## config.mk

```make
export PLATFORM = ihp-sg13g2
export DESIGN_NAME = serial_adder_ctrl_flat
export DESIGN_NICKNAME = d
export VERILOG_FILES = /design/src/rtl/serial_adder_if.sv /design/src/rtl/serial_adder_ctrl.sv /design/src/flat_wrapper.sv
export SDC_FILE = /design/constraint.sdc
export NUM_CORES = 1
export LEC_CHECK = 0
export ABC_CLOCK_PERIOD_IN_PS = 1060
export BUFFER_PORTS_ARGS = -buffer_cell sg13g2_buf_2
export CAP_MARGIN = 20
export CORE_MARGIN = 24
export CORE_UTILIZATION = 56
export DETAILED_ROUTE_END_ITERATION = 8
export PLACE_DENSITY = 0.8
export SLEW_MARGIN = 30
export SYNTH_ARGS = -nofsm -noshare
export SYNTH_HDL_FRONTEND = slang
export SYNTH_SLANG_ARGS = --single-unit
```

## constraint.sdc

```tcl
create_clock -name clk -period 1.06 [get_ports clk]
set_input_delay 0.053 -clock clk [delete_from_list [all_inputs] [get_ports clk]]
set_output_delay 0.053 -clock clk [all_outputs]
set_load 0.1 [all_outputs]
```

## src/rtl/serial_adder_if.sv

```systemverilog
// Operand/result bundle for serial_adder_ctrl.
// The ovf signal exists only when SERIAL_ADDER_OVF_EN is defined.
interface serial_adder_if #(
  parameter int unsigned WIDTH = 8
);
  logic             start;
  logic [WIDTH-1:0] a;
  logic [WIDTH-1:0] b;
  logic             c_in;
  logic             busy;
  logic             done;
  logic [WIDTH-1:0] sum;
  logic             c_out;
`ifdef SERIAL_ADDER_OVF_EN
  logic             ovf;

  modport master (
    output start, a, b, c_in,
    input  busy, done, sum, c_out, ovf
  );
  modport slave (
    input  start, a, b, c_in,
    output busy, done, sum, c_out, ovf
  );
`else
  modport master (
    output start, a, b, c_in,
    input  busy, done, sum, c_out
  );
  modport slave (
    input  start, a, b, c_in,
    output busy, done, sum, c_out
  );
`endif
endinterface

```

## src/rtl/serial_adder_ctrl.sv

```systemverilog
// Bit-serial adder: one full-adder cell stepped LSB-first over WIDTH cycles.
// Optional signed-overflow output enabled by SERIAL_ADDER_OVF_EN.
module serial_adder_ctrl #(
  parameter int unsigned WIDTH = 8
) (
  input logic           clk,
  input logic           rst,
  serial_adder_if.slave sa
);
  localparam int unsigned CntW = $clog2(WIDTH);

  typedef enum logic [1:0] {StIdle, StAdd, StDone} state_e;

  state_e           state_q, state_d;
  logic [CntW-1:0]  cnt_q, cnt_d;
  logic [WIDTH-1:0] a_q, a_d, b_q, b_d;
  logic [WIDTH-1:0] psum_q, psum_d, sum_q, sum_d;
  logic             carry_q, carry_d, cout_q, cout_d;
  logic             bit_s, bit_c;

  assign bit_s = a_q[0] ^ b_q[0] ^ carry_q;
  assign bit_c = (a_q[0] & b_q[0]) | (a_q[0] & carry_q) | (b_q[0] & carry_q);

`ifdef SERIAL_ADDER_OVF_EN
  logic ovf_q, ovf_d;
  assign sa.ovf = ovf_q;
`endif

  always_comb begin
    state_d = state_q;
    cnt_d   = cnt_q;
    a_d     = a_q;
    b_d     = b_q;
    psum_d  = psum_q;
    sum_d   = sum_q;
    carry_d = carry_q;
    cout_d  = cout_q;
`ifdef SERIAL_ADDER_OVF_EN
    ovf_d   = ovf_q;
`endif
    case (state_q)
      StIdle: begin
        if (sa.start) begin
          a_d     = sa.a;
          b_d     = sa.b;
          carry_d = sa.c_in;
          cnt_d   = '0;
          state_d = StAdd;
        end
      end
      StAdd: begin
        a_d     = a_q >> 1;
        b_d     = b_q >> 1;
        psum_d  = {bit_s, psum_q[WIDTH-1:1]};
        carry_d = bit_c;
        cnt_d   = cnt_q + CntW'(1);
        if (cnt_q == CntW'(WIDTH - 1)) begin
          state_d = StDone;
          sum_d   = psum_d;
          cout_d  = bit_c;
`ifdef SERIAL_ADDER_OVF_EN
          // On the MSB step carry_q is the carry into the MSB.
          ovf_d   = carry_q ^ bit_c;
`endif
        end
      end
      StDone:  state_d = StIdle;
      default: state_d = StIdle;
    endcase
  end

  always_ff @(posedge clk) begin
    if (rst) begin
      state_q <= StIdle;
      cnt_q   <= '0;
      a_q     <= '0;
      b_q     <= '0;
      psum_q  <= '0;
      sum_q   <= '0;
      carry_q <= 1'b0;
      cout_q  <= 1'b0;
`ifdef SERIAL_ADDER_OVF_EN
      ovf_q   <= 1'b0;
`endif
    end else begin
      state_q <= state_d;
      cnt_q   <= cnt_d;
      a_q     <= a_d;
      b_q     <= b_d;
      psum_q  <= psum_d;
      sum_q   <= sum_d;
      carry_q <= carry_d;
      cout_q  <= cout_d;
`ifdef SERIAL_ADDER_OVF_EN
      ovf_q   <= ovf_d;
`endif
    end
  end

  assign sa.busy  = (state_q == StAdd);
  assign sa.done  = (state_q == StDone);
  assign sa.sum   = sum_q;
  assign sa.c_out = cout_q;
endmodule

```

## src/flat_wrapper.sv

```systemverilog
// flat-port wrapper written by rule: the top's interface ports become plain ports
module serial_adder_ctrl_flat 
#(
  parameter int unsigned WIDTH = 8
)
  (clk, rst, sa_start, sa_a, sa_b, sa_c_in, sa_busy, sa_done, sa_sum, sa_c_out);
  serial_adder_if #(.WIDTH(WIDTH)) sa_i ();
  input logic clk;
  input logic rst;
  input wire logic [$bits(sa_i.start)-1:0] sa_start;
  input wire logic [$bits(sa_i.a)-1:0] sa_a;
  input wire logic [$bits(sa_i.b)-1:0] sa_b;
  input wire logic [$bits(sa_i.c_in)-1:0] sa_c_in;
  output wire logic [$bits(sa_i.busy)-1:0] sa_busy;
  output wire logic [$bits(sa_i.done)-1:0] sa_done;
  output wire logic [$bits(sa_i.sum)-1:0] sa_sum;
  output wire logic [$bits(sa_i.c_out)-1:0] sa_c_out;
  assign sa_i.start = sa_start;
  assign sa_i.a = sa_a;
  assign sa_i.b = sa_b;
  assign sa_i.c_in = sa_c_in;
  assign sa_busy = sa_i.busy;
  assign sa_done = sa_i.done;
  assign sa_sum = sa_i.sum;
  assign sa_c_out = sa_i.c_out;
  serial_adder_ctrl #(.WIDTH(WIDTH)) u_core (.clk(clk), .rst(rst), .sa(sa_i));
endmodule
```

==> impl_metrics.json, run 1 <==
{
  "gp_congestion": 0.495,
  "final_util_pct": 70.3,
  "ys_ff_latch": 38,
  "drt_iter0_markers": 67,
  "viasPerCell": 5.17,
  "die_w_um": 127,
  "max_slew_margin_pct": 91.4,
  "cts_hold_buffers": 0,
  "synth_area_um2": 3530,
  "ys_types": 23,
  "cts.htree.levels": 3,
  "drt.antenna.violating_nets": 0,
  "clk_path_buf_depth": 2,
  "ir_drop_uv": 13000,
  "pre_cts_slack_ns": 0.107,
  "ys_warn_count": 1,
  "synth_most_common_cell": "dfrbpq_1",
  "crit_arrival_ns": 1.09,
  "syn_inst": 197,
  "leakagePower_nw": 134,
  "fill_cells": 286,
  "rows": 20,
  "die_h_um": 127,
  "cts.sinks": 38,
  "cts_tree": "done",
  "worstSetupPathType": "flip-flop to flip-flop",
  "ios": 31,
  "tns_ns": 0,
  "antenna_found_initial": 0,
  "tightest_slew_ns": 0.217,
  "insertedDiodeCount": 0,
  "synth_top_area_cell": "dfrbpq_1",
  "pwr_density_cell_nw_per_um2": 696,
  "fin_crit_sh_pct": 93.4,
  "hold_path.class": "input pin to flip-flop",
  "finalNetCount": 302,
  "first_global_vias": 1532,
  "clkTransAtPathRegs_ns": 0.04,
  "dp_hpwl_mm": 4.41,
  "cts_buffers": 9,
  "taps": 0,
  "drc": 0,
  "stdcell_count": 282,
  "synth_seq_area_share_pct": 52.7,
  "die_area_um2": 16200,
  "synth_area_leaders": "dfrbpq_1, mux2_1, nand2_1",
  "portBuffers": 30,
  "drive_gt1_share_pct": 24.1,
  "hold_viol_final": 0,
  "routed_wirelength_mm": 5.68,
  "fin_skew_ns": 0.00272,
  "via_count": 1457,
  "postCtsSetupBuffers": 0,
  "postSynthAreaPerCell_um2": 17.9,
  "slew_viol_final": 0,
  "cts_resized": 0,
  "clkLatencyLatePin_ns": 0.22,
  "min_period_ns": 0.990,
  "grt_pass1_wl_mm": 9.07,
  "grt_max_degree": 9,
  "cp_max_fo": 8,
  "clk_root_buffer_cell": "buf_4",
  "synth_top_area_share_pct": 52.7,
  "setup_ws_ns": 0.0701,
  "core_um2": 5990,
  "crit_path_end_kind": "flip-flop",
  "firstDrtPassIters": 4,
  "rsz0062_at_grt": "false",
  "synthTopCellsByCount": "dfrbpq_1, nand2_1, nor2_1",
  "groute.usage.overall_pct": 5.12,
  "timing.fmax_mhz": 1010,
  "setup_viol": 0,
  "worstPathRequired_ns": 1.16,
  "place_inst": 271,
  "grt_overflow": 0,
  "area_delta_synth_final_pct": 19.1,
  "cp-start-kind": "flip-flop",
  "drv_fanout": 0,
  "start_util_pct": 59.0,
  "detail_route.wl_per_cell_um": 20.2,
  "status": "complete, no violations",
  "synthFlopType": "dfrbpq_1",
  "drv_cap": 0
}
[per-stage QoR]
stage / total power [mW] / cell area [um2] / hold slack [ns]
final: 2.93 / 4210 / 0.0138
after floorplan: 2.25 / 3800 / 0.194
after global routing: 3.03 / 4210 / 0.00871
after global placement: 2.31 / 4060 / 0.238
after detailed placement: 2.32 / 4060 / 0.239
after CTS: 2.95 / 4210 / 0.00268
[registers in the layout, summed over array words and instances, names as in the netlist]
name / flops
u_core.psum_q: 7
u_core.sa.sum: 8
u_core.sa.c_out: 1
u_core.b_q: 8
u_core.a_q: 8
u_core.cnt_q: 3
u_core.state_q: 2
u_core.carry_q: 1
[power breakdown]
part / internal (mW) / switching (mW)
Sequential: 2.01 / 0.0285
Combinational: 0.121 / 0.138
Clock: 0.316 / 0.317
[cell families after synthesis]
| logic type | share of synthesized area [%] |
|---|---|
| DFF | 52.7 |
| other | 0.205 |
| xor gates and xnor gates | 1.23 |
| AOI/OAI and AO/OA | 7.75 |
| and+or+nand+nor | 23.9 |
| buffers and inverters | 6.57 |
| muxes | 7.70 |
[final cells by class]
type	count	area, um2	area share, %
tie	38	276	6.55
clock inverter	2	10.9	0.259
clock buffer	9	131	3.10
multi-input combinational	142	1430	34.0
timing repair buffer	49	475	11.3
sequential	38	1860	44.2
inverter	4	23.6	0.560
[worst max-delay path, stage by stage (launching register included)]
cell and delay, ns:
dfrbpq_1 0.25, nand4_1 0.14, buf_1 0.11, nor2_2 0.16, nand2_1 0.12, a21oi_1 0.08
[cell usage in the layout (no fill, tap or decap), drive strengths merged]
master	n
inv	6
nor3	15
nor2	37
dfrbpq	38
o21ai	4
nor2b	4
or2	2
a21oi	20
a22oi	4
buf	58
a21o	1
nand2b	1
xnor2	3
nand2	35
tiehi	38
nand4	1
mux2	15
[path summary, 6_finish.rpt]
kind | from | endpoint | slack, ns | cells after the start
worst max-delay path | u_core.state_q[0] | u_core.sa.sum[4] | 0.07 | 5
worst min-delay path | rst | u_core.b_q[6] | 0.01 | 2
worst max register to register | u_core.state_q[0] | u_core.sa.sum[4] | 0.07 | 5
worst min register to register | u_core.sa.sum[4] | u_core.sa.sum[4] | 0.30 | 2
[metal layers]
| layer | track usage, % | wire (um) | up-vias |
|---|---|---|---|
| Metal1 | - | - | 814 |
| Metal2 | 13.0 | 3100 | 634 |
| Metal3 | 8.05 | 2530 | 9 |
| Metal4 | 0 | 49 | 0 |
| Metal5 | 0 | 0 | - |
(Power assumes the default switching activity.)
==> run 2: changes to the inputs <==
- RECOVER_POWER: default -> 100
- SKIP_CTS_REPAIR_TIMING: default -> 1
==> impl_metrics.json, run 2 (same netlist as run 1, synthesis figures left out) <==
{
  "detail_route.wl_per_cell_um": 20.2,
  "routed_wirelength_mm": 5.69,
  "drive_gt1_share_pct": 17.7,
  "timing.fmax_mhz": 1010,
  "final_cell_mix": "dfrbpq_1, tiehi, nand2_1, nor2_1, buf_2",
  "crit_arrival_ns": 1.09,
  "drt.antenna.violating_nets": 0,
  "drc": 0,
  "grt_overflow": 0,
  "setup_viol": 0,
  "tns_ns": 0,
  "grt_max_degree": 9,
  "die_h_um": 127,
  "max_slew_margin_pct": 83.1,
  "clk_path_buf_depth": 2,
  "leakagePower_nw": 135,
  "min_period_ns": 0.990,
  "core_um2": 5990,
  "hold_viol_final": 0,
  "dpl_cell_area_um2": 4060,
  "taps": 0,
  "hold_path.class": "input pin to flip-flop",
  "ios": 31,
  "fin_skew_ns": 0.00271,
  "antenna_found_initial": 0,
  "rows": 20,
  "place_inst": 271,
  "cts_tree": "done",
  "wl_metal3_mm": 2.54,
  "cts.sinks": 38,
  "insertedDiodeCount": 0,
  "pwr_density_cell_nw_per_um2": 704,
  "fin_crit_sh_pct": 93.4,
  "drt_iter0_markers": 62,
  "tightest_slew_ns": 0.424,
  "via_count": 1467,
  "dp_hpwl_mm": 4.41,
  "slew_viol_final": 0,
  "cts.htree.levels": 3,
  "cp_max_fo": 8,
  "drv_cap": 0,
  "finalNetCount": 302,
  "die_w_um": 127,
  "ir_drop_uv": 12900,
  "viasPerCell": 5.20,
  "status": "complete, no violations",
  "grt_pass1_wl_mm": 9.07,
  "rsz0062_at_grt": "false",
  "worstPathRequired_ns": 1.16,
  "firstDrtPassIters": 4,
  "crit_path_end_kind": "flip-flop",
  "die_area_um2": 16200,
  "clkTransAtPathRegs_ns": 0.04,
  "stdcell_area_um2": 4150,
  "clkLatencyLatePin_ns": 0.22,
  "metal2Wirelength_mm": 3.08,
  "area_delta_synth_final_pct": 17.4,
  "first_global_vias": 1532,
  "worstSetupPathType": "flip-flop to flip-flop",
  "groute.usage.overall_pct": 5.12,
  "portBuffers": 30,
  "start_util_pct": 59.0,
  "gp_congestion": 0.495,
  "drv_fanout": 0,
  "stdcell_count": 282,
  "cts_buffers": 9,
  "wl_metal4_um": 63,
  "cp-start-kind": "flip-flop",
  "clk_root_buffer_cell": "buf_4"
}
[run 2: worst paths after layout]
kind	from	end	slack, ns	cells after the start
max reg2reg	u_core.state_q[0]	u_core.sa.sum[4]	0.07	5
max	u_core.state_q[0]	u_core.sa.sum[4]	0.07	5
min reg2reg	u_core.sa.c_out	u_core.sa.c_out	0.30	2
min	rst	u_core.b_q[6]	0.01	2
[run 2: area by class of cell]
class	count	area [um2]
flip-flops and latches	38	1860
fillers	297	1840
multi-input cells	142	1390
repair buffers	49	454
tie cells	38	276
clock buffers	9	131
inverters	4	23.6
clock inverters	2	10.9
[run 2: power breakdown]
part,switching [mW],internal (mW)
clock,0.317,0.316
combinational,0.132,0.115
sequential,0.0285,2.01
total,0.478,2.44
[run 2: per-stage QoR]
step                hold WS, ns  worst slack [ns]  utilization [%]  total power, mW
floorplan                 0.194            0.0286                -             2.25
global placement          0.238             0.142             67.9             2.31
detailed placement        0.239             0.107             67.9             2.32
CTS                     0.00268            0.0727             70.2             2.95
global route             0.0104           0.00224             69.3             3.02
finish                   0.0106            0.0702             69.3             2.92
[run 2: critical path, cell delays in order, from the launching register on]
cell and delay [ns]:
dfrbpq_1 0.25, nand4_1 0.14, buf_1 0.11, nor2_2 0.16
nand2_1 0.12, a21oi_1 0.08
[run 2: per-layer routing]
layer   up-vias  GRT usage, %  part of all wire (%)
Metal5        -             0                     0
Metal4        0             0                   1.1
Metal3       13          8.05                    45
Metal2      642          13.0                    54
Metal1      812             -                     -
==> run 3: changes to the inputs <==
- ABC_AREA: default -> 1
- ABC_CLOCK_PERIOD_IN_PS: 1060 -> 1000
- PLACE_DENSITY: 0.8 -> 0.81
- clock period: 1.06 -> 1 ns (I/O delays scaled with it)
==> impl_metrics.json, run 3 <==
{
  "status": "complete, no violations",
  "synth_compound_area_share_pct": 16.0,
  "critPathMaxStageDelay_ns": 0.36,
  "synth_mux_area_share_pct": 0,
  "final_util_pct": 74.8,
  "area_delta_synth_final_pct": 23.2,
  "rows": 19,
  "synth_area_leaders": "dfrbpq_1, o21ai_1, nand2_1",
  "postSynthAreaPerCell_um2": 14.6,
  "crit_buf_inv": 4,
  "cp_max_fo": 8,
  "crit_arrival_ns": 1.06,
  "cts.htree.levels": 3,
  "setup_viol": 0,
  "first_global_vias": 1598,
  "ys_types": 18,
  "reg2reg_slack_ns": 0.08,
  "cts_tree": "done",
  "syn_inst": 233,
  "path_delay_family": "buffers and inverters",
  "synth_seq_area_share_pct": 54.9,
  "ios": 31,
  "fin_crit_sh_pct": 95.6,
  "die_area_um2": 15800,
  "drc": 0,
  "die_h_um": 126,
  "cts_buffers": 9,
  "synth_area_um2": 3390,
  "pwr_density_cell_nw_per_um2": 760,
  "synth_top_area_cell": "dfrbpq_1",
  "firstDrtPassIters": 4,
  "setup_ws_ns": 0.0443,
  "synthTopCellsByCount": "nand2_1, o21ai_1, dfrbpq_1",
  "dp_hpwl_mm": 4.68,
  "crit_path_end_kind": "flip-flop",
  "grt_overflow": 0,
  "synthFlopType": "dfrbpq_1",
  "portBuffers": 30,
  "drt_iter0_markers": 63,
  "hold_path.class": "input pin to flip-flop",
  "synth_xor_area_share_pct": 0.428,
  "synth_most_common_cell": "nand2_1",
  "synth_comb_area_leader": "simple AND/OR/NAND/NOR gates",
  "via_count": 1608,
  "final_cell_mix": "nand2_1, o21ai_1, dfrbpq_1, tiehi, nor2_1",
  "dpl_cell_area_um2": 4020,
  "drv_cap": 0,
  "drt.antenna.violating_nets": 0,
  "taps": 0,
  "groute.usage.overall_pct": 5.49,
  "clk_root_buffer_cell": "buf_4",
  "routed_wirelength_mm": 5.97,
  "cp-start-kind": "input pin",
  "fin_skew_ns": 0.00324,
  "drive_gt1_share_pct": 12.9,
  "drv_fanout": 0,
  "place_inst": 312,
  "worstSetupPathType": "input pin to flip-flop",
  "detail_route.wl_per_cell_um": 18.4,
  "hp-start": "sa_a[7]",
  "gp_congestion": 0.484,
  "core_um2": 5580,
  "max_slew_margin_pct": 83.1,
  "timing.fmax_mhz": 1050,
  "ys_warn_count": 1,
  "stdcell_area_um2": 4180,
  "grt_pass1_wl_mm": 9.53,
  "ir_drop_uv": 6980,
  "ys_ff_latch": 38,
  "slew_viol_final": 0,
  "worstPathCellList": "dlygate4sd3_1 -> buf_2 -> inv_1 -> buf_1 -> o21ai_1 -> nor2_1",
  "start_util_pct": 60.8,
  "cp_slowest_cell": "dlygate4sd3_1",
  "min_period_ns": 0.956,
  "die_w_um": 126,
  "hold_viol_final": 0,
  "synth_top_area_share_pct": 54.9,
  "clk_path_buf_depth": 2,
  "timing.rr.start": "u_core.state_q[0]",
  "insertedDiodeCount": 0,
  "crit_path_start": "rst",
  "final_common_cell": "nand2_1",
  "tightest_slew_ns": 0.423,
  "worstPathRequired_ns": 1.10,
  "yosys.area_share.simple_pct": 20.7,
  "cts.sinks": 38,
  "finalNetCount": 345,
  "viasPerCell": 4.95,
  "stdcell_count": 325,
  "clkTransAtPathRegs_ns": 0.04,
  "clkLatencyLatePin_ns": 0.22,
  "grt_max_degree": 9,
  "leakagePower_nw": 102,
  "pre_cts_slack_ns": 0.0405,
  "antenna_found_initial": 0
}
==> run 3: area by class of cell <==
cell class,instances,area [um2]
clock buffers,9,131
clock inverters,2,10.9
fillers,289,1410
inverters,29,167
multi-input cells,154,1260
flip-flops and latches,38,1860
tie cells,38,276
repair buffers,55,468
==> run 3: metrics by stage <==
stage	total power [mW]	hold WS [ns]	setup TNS (ns)
2_1_floorplan	2.41	0.164	0
3_3_place_gp	2.49	0.223	0
3_5_place_dp	2.50	0.227	0
4_1_cts	3.18	-0.0121	-0.000666
5_1_grt	3.29	0.00632	-0.00753
6_report	3.17	0.00880	0
==> run 3: worst paths after layout <==
| check | cells after the start | end |
|---|---|---|
| min reg2reg | 2 | u_core.sa.sum[2] |
| max | 6 | u_core.b_q[5] |
| max reg2reg | 6 | u_core.b_q[5] |
| min | 3 | u_core.a_q[7] |
==> run 3: layer usage <==
layer   track usage, %  wire length, um  vias up
Metal5               0                0        -
Metal4               0              107        0
Metal3            8.14             2460       13
Metal2            14.6             3410      680
Metal1               -                -      915
==> run 3: logic make-up after synthesis <==
family | count (synthesis)
AOI/OAI and AO/OA | 60
xor gates and xnor gates | 1
buffers and inverters | 40
DFF | 38
other | 1
and+or+nand+nor | 93
==> run 3: worst reg2reg max path: cells and delay by family, from the launching register on <==
family / cells / stage delay (ns)
simple gates: 2 / 0.13
compound gates: 1 / 0.10
flops: 1 / 0.21
buf+inv: 3 / 0.36
==> run 3: where the power goes <==
part	switching (mW)	internal, mW	total [mW]
combinational	0.185	0.111	0.296
clock	0.347	0.336	0.683
sequential	0.0362	2.16	2.20
